--- config.mk ---
export PLATFORM = asap7
export DESIGN_NAME = shake_squeeze
export DESIGN_NICKNAME = d
export VERILOG_FILES = /design/src/rtl/shake_squeeze.sv
export SDC_FILE = /design/constraint.sdc
export NUM_CORES = 2
export LEC_CHECK = 0
export BUFFER_PORTS_ARGS = -buffer_cell BUFx3_ASAP7_75t_R
export CAP_MARGIN = 20
export CELL_PAD_IN_SITES_DETAIL_PLACEMENT = 1
export CELL_PAD_IN_SITES_GLOBAL_PLACEMENT = 2
export CORE_MARGIN = 2
export CORE_UTILIZATION = 33
export CORNER = BC
export DETAILED_ROUTE_END_ITERATION = 8
export PLACE_DENSITY = 0.74
export SLEW_MARGIN = 20
export SYNTH_ARGS = -nofsm -noshare
export SYNTH_HDL_FRONTEND = slang
export SYNTH_SLANG_ARGS = --single-unit
--- constraint.sdc ---
# times in ps, capacitances in fF
create_clock -name clk -period 2830 [get_ports clk]
set_input_delay 141.5 -clock clk [delete_from_list [all_inputs] [get_ports clk]]
set_output_delay 141.5 -clock clk [all_outputs]
set_load 0.5 [all_outputs]
--- src/rtl/shake_squeeze.sv ---
// SHAKE squeeze stage: streams the rate lanes of a Keccak state as 64-bit words and requests
// further permutations until out_len words are delivered. Define SHAKE_SQZ_BSWAP_EN to byte-swap dout.
module shake_squeeze #(
    parameter int unsigned RATE_LANES = 21,
    parameter int unsigned LEN_W      = 16
) (
    input  logic                   clk,
    input  logic                   rst,
    input  logic                   start,
    input  logic [LEN_W-1:0]       out_len,
    input  logic [4:0][4:0][63:0]  state_in,
    output logic                   perm_req,
    input  logic                   perm_done,
    output logic [63:0]            dout,
    output logic                   dout_valid,
    input  logic                   dout_ready,
    output logic                   busy,
    output logic                   done
);

    localparam int unsigned IDX_W = (RATE_LANES > 1) ? $clog2(RATE_LANES) : 1;
    localparam logic [IDX_W-1:0] LAST_IDX = IDX_W'(RATE_LANES - 1);

    typedef enum logic [1:0] {StIdle, StEmit, StPerm, StFin} state_t;

    state_t                       state_q, state_d;
    logic [LEN_W-1:0]             remaining_q, remaining_d;
    logic [IDX_W-1:0]             idx_q, idx_d;
    logic [RATE_LANES-1:0][63:0]  lane_buf_q;
    logic [RATE_LANES-1:0][63:0]  rate_lanes;
    logic                         load;
    logic [63:0]                  lane;
    logic [63:0]                  dout_lane;
    logic                         unused_state;

    // Lane i of the rate portion is A[i % 5][i / 5].
    for (genvar i = 0; i < RATE_LANES; i++) begin : g_rate
        assign rate_lanes[i] = state_in[i % 5][i / 5];
    end

    // Capacity lanes are never output.
    assign unused_state = ^state_in;

    assign lane = lane_buf_q[idx_q];

`ifdef SHAKE_SQZ_BSWAP_EN
    for (genvar b = 0; b < 8; b++) begin : g_bswap
        assign dout_lane[8*(7-b) +: 8] = lane[8*b +: 8];
    end
`else
    assign dout_lane = lane;
`endif

    always_comb begin
        state_d     = state_q;
        remaining_d = remaining_q;
        idx_d       = idx_q;
        load        = 1'b0;
        perm_req    = 1'b0;
        dout_valid  = 1'b0;
        dout        = '0;
        busy        = (state_q != StIdle);
        done        = 1'b0;
        unique case (state_q)
            StIdle: begin
                if (start) begin
                    if (out_len != '0) begin
                        load        = 1'b1;
                        remaining_d = out_len;
                        idx_d       = '0;
                        state_d     = StEmit;
                    end else begin
                        state_d = StFin;
                    end
                end
            end
            StEmit: begin
                dout_valid = 1'b1;
                dout       = dout_lane;
                if (dout_ready) begin
                    remaining_d = remaining_q - LEN_W'(1);
                    if (remaining_q == LEN_W'(1)) begin
                        state_d = StFin;
                    end else if (idx_q == LAST_IDX) begin
                        idx_d   = '0;
                        state_d = StPerm;
                    end else begin
                        idx_d = idx_q + IDX_W'(1);
                    end
                end
            end
            StPerm: begin
                perm_req = 1'b1;
                if (perm_done) begin
                    load    = 1'b1;
                    state_d = StEmit;
                end
            end
            StFin: begin
                done    = 1'b1;
                state_d = StIdle;
            end
            default: state_d = StIdle;
        endcase
    end

    always_ff @(posedge clk or posedge rst) begin
        if (rst) begin
            state_q     <= StIdle;
            remaining_q <= '0;
            idx_q       <= '0;
            lane_buf_q  <= '0;
        end else begin
            state_q     <= state_d;
            remaining_q <= remaining_d;
            idx_q       <= idx_d;
            if (load) begin
                lane_buf_q <= rate_lanes;
            end
        end
    end

endmodule

==> summary.txt <==
Outcome
  • Outcome: complete, but fails checks
  • Failing checks: max-slew violations

Floorplan
  • CORE AREA: roughly 3300 um2
  • Chip Width: between 60 and 70 um
  • # rows: ~210
  • Initial Util: 0.332
  • Die ar.: roughly 3800 um2
  • DIE HEIGHT: a little over 60 um
  • # IOs: approximately 1700

Timing
  • Hold WS: slightly above 40 ps
  • Setup TNS: 0 ps
  • Worst Skew: 7.10 ps
  • Crit path time final: between 800 and 900 ps
  • Part of the cycle the worst path needs: 0.294
  • Worst slew margin: -0.0178
  • RSZ-0062 raised after global routing: no
  • Max Slew Vio Count: 14
  • Worst-margin pin slew: 326 ps
  • Final hold vios: 0
  • Fmax: 1200 MHz
  • Final setup vio count: 0

GRT
  • GRT overflow: 0
  • Number of global-route vias before repair: ~78000
  • Pin count of the biggest net entering global routing: between 100 and 150
  • First-pass GRT wire length: ~63000 um
  • Overall routing resource usage: 0.143

Drt
  • First DRT Iteration DRCs: roughly 2500
  • Routed WL: approximately 48000 um
  • DR DRC count: 0
  • Routed wire length per instance: 4.35 um
  • DR vias/cell: slightly above 8
  • Post-route ant nets: 0
  • Vias: 90400
  • Drt first pass iters: 5

Clock network
  • TritonCTS clock tree: done
  • H-tree lvl count: 3
  • Clk root buf: BUFx16f
  • Longest Clk Path Bufs: 4
  • Clk sinks: between 1000 and 1500
  • Post-CTS Setup Inserts: 0
  • Worst-path clk slew: 15 ps
  • Hold Buf Count CTS: 0
  • Cts bufs inserted: 84
  • Latest clock arrival within the worst-skew pair: 94 ps
  • PostCTS Resize Cnt: 0

Yosys
  • Area leader, netlist: DFFASRHQNx1
  • Post-synthesis simple-gate area fraction: 0.0582
  • Ys flop type: DFFASRHQNx1
  • Syn avg cell area: 0.138 um2
  • Adder and majority cell fraction of the synthesized area: 0
  • Seq/Total Area, Yosys: 0.469
  • Synth Register Bits: 1367
  • Synthesized area: ~1100 um2
  • XOR/XNOR Fraction of Synth Area: 0
  • Async set or reset register ratio after synthesis: 1.00
  • Synth warnings: 1
  • Synth top area share: 0.469
  • Compound-Gate Fraction of Synth Area: 0.357
  • Largest family of logic cells by synthesized area: compound AO/OA/AOI/OAI gates
  • Cell variety after synth: 39
  • Cells after Synth: between 7000 and 8000
  • Ranking of synthesized cells by area: DFFASRHQNx1 (47%), OA21x2 (17%), AO21x1 (11%)

Setup path
  • CP startpoint kind: register
  • CP Class: register to register
  • Crit-path slowest cell: NOR2x2
  • CP arrival: roughly 900 ps
  • Crit Path Max Fanout: between 70 and 80
  • Max stage delay on crit path: 105 ps
  • Critical Path End Type: register
  • CP cell instances: AND3x1 > OA21x2 > NOR2x2 > BUFx6f > BUFx16f > BUFx16f > BUFx3 > BUFx3 > BUFx3 > AO21x1
  • Worst path most repeated cell: BUFx3
  • CP required: ~3000 ps

Final layout
  • Fillers: about 20000
  • Layout area overhead: 18.1%
  • Nets@finish: 11900
  • Antenna cell count: 0
  • Layout cell share with drive strength beyond 1: 0.402

Place
  • Routability cong.: around 0.6
  • Port bufs: between 1000 and 1500
  • HPWL after DPL: around 37000 um

Power and ir drop
  • Pwr dens: between 3000 and 4000 nW/um2
  • Peak supply drop: about 1100 uV
  • P_leak: around 700 nW

Worst hold path
  • Worst hold path class: register to register

Job
  • Max-cap viol count: 0
==> critical path, delay by kind of cell, from the launching register on <==
family                 cells  cell delay, ps
DFF                        1              85
and+or+nand+nor            2             135
AOI/OAI and AO/OA          2              92
buffers and inverters      6             292
==> layout make-up <==
| type | instances | area [um2] | share of cell area |
|---|---|---|---|
| well taps | 641 | 18.7 | 0.0143 |
| multi-input cells | 4558 | 459 | 0.351 |
| inverters | 1363 | 59.7 | 0.0458 |
| flip-flops and latches | 1367 | 518 | 0.397 |
| tie cells | 1367 | 59.8 | 0.0458 |
| clock inverters | 29 | 3.82 | 0.00293 |
| clock buffers | 120 | 42.6 | 0.0326 |
| repair buffers | 1552 | 144 | 0.110 |
==> sequential cells by signal, summed over array words and instances, names as in the netlist <==
signal       flops
idx_q            5
lane_buf_q    1344
remaining_q     16
state_q          2
==> routing by layer <==
metal / up-vias / global-route usage / wire, um
M5: 8 / 0.0515 / 3000
M6: 2 / 0 / 0
M2: 52800 / 0.308 / 16500
M7: - / 0 / 0
M3: 6642 / 0.272 / 21600
M4: 1106 / 0.0740 / 6780
M1: 29900 / - / -
==> placed cells by master, fill, tap and decap left out, drive strengths merged, types with 3 or more instances in the layout <==
master	instances
OA21	1862
BUF	1672
AO21	1485
INV	1387
DFFASRHQN	1367
TIEHI	1367
NAND2	523
OA211	198
OA222	128
AND2	78
OAI22	73
OR2	66
OA31	64
AND3	17
AND4	12
OR3	8
OR4	6
NOR2	6
AO32	5
CKINVDC	5
AND5	4
AOI21	4
OR5	3
AOI22	3
==> per-stage QoR <==
step / setup slack (ps) / cell area, um2 / instances / power (mW) / utilization
CTS: 2104 / 1300 / 11000 / 4.43 / 0.391
global route: 1995 / 1300 / 11000 / 4.57 / 0.393
global placement: 2040 / 1250 / 10800 / 3.67 / 0.377
detailed placement: 2046 / 1250 / 10800 / 3.69 / 0.377
finish: 1998 / 1300 / 11000 / 4.45 / 0.393
floorplan: 38.0 / 1160 / 9363 / 3.26 / -
==> cells in the mapped netlist (all sizes together), types with 4 or more instances <==
cell type and instances:
OA21 1862, AO21 1485, DFFASRHQN 1367, INV 1363, BUF 708, NAND2 523
OA211 198, OA222 128, AND2 78, OAI22 73, OR2 66, OA31 64
AND3 17, AND4 12, OR3 8, NOR2 6, OR4 6, AO32 5
AND5 4, AOI21 4
==> worst paths after layout <==
kind                                      from               to  slack (ps)  cells after the start
worst min-delay path            remaining_q[5]   remaining_q[5]          42                      1
max in group asynchronous                  rst   lane_buf_q[96]        2355                      6
worst min register to register  remaining_q[5]   remaining_q[5]          42                      1
min in group asynchronous                  rst  lane_buf_q[724]          67                      2
worst max register to register      state_q[1]  lane_buf_q[428]        1998                     10
worst max-delay path                state_q[1]  lane_buf_q[428]        1998                     10
==> logic make-up after synthesis <==
family	Yosys count
AOI/OAI and AO/OA	3832
buffers and inverters	2071
DFF	1367
and+or+nand+nor	726
other	1
==> where the power goes <==
part / total [mW] / internal, mW / switching [mW] / leakage, nW
Sequential: 1.40 / 1.20 / 0.197 / 155
Clock: 0.750 / 0.455 / 0.294 / 45.8
Combinational: 2.30 / 1.13 / 1.17 / 479
Note: power is estimated with default switching activity, not from simulation.
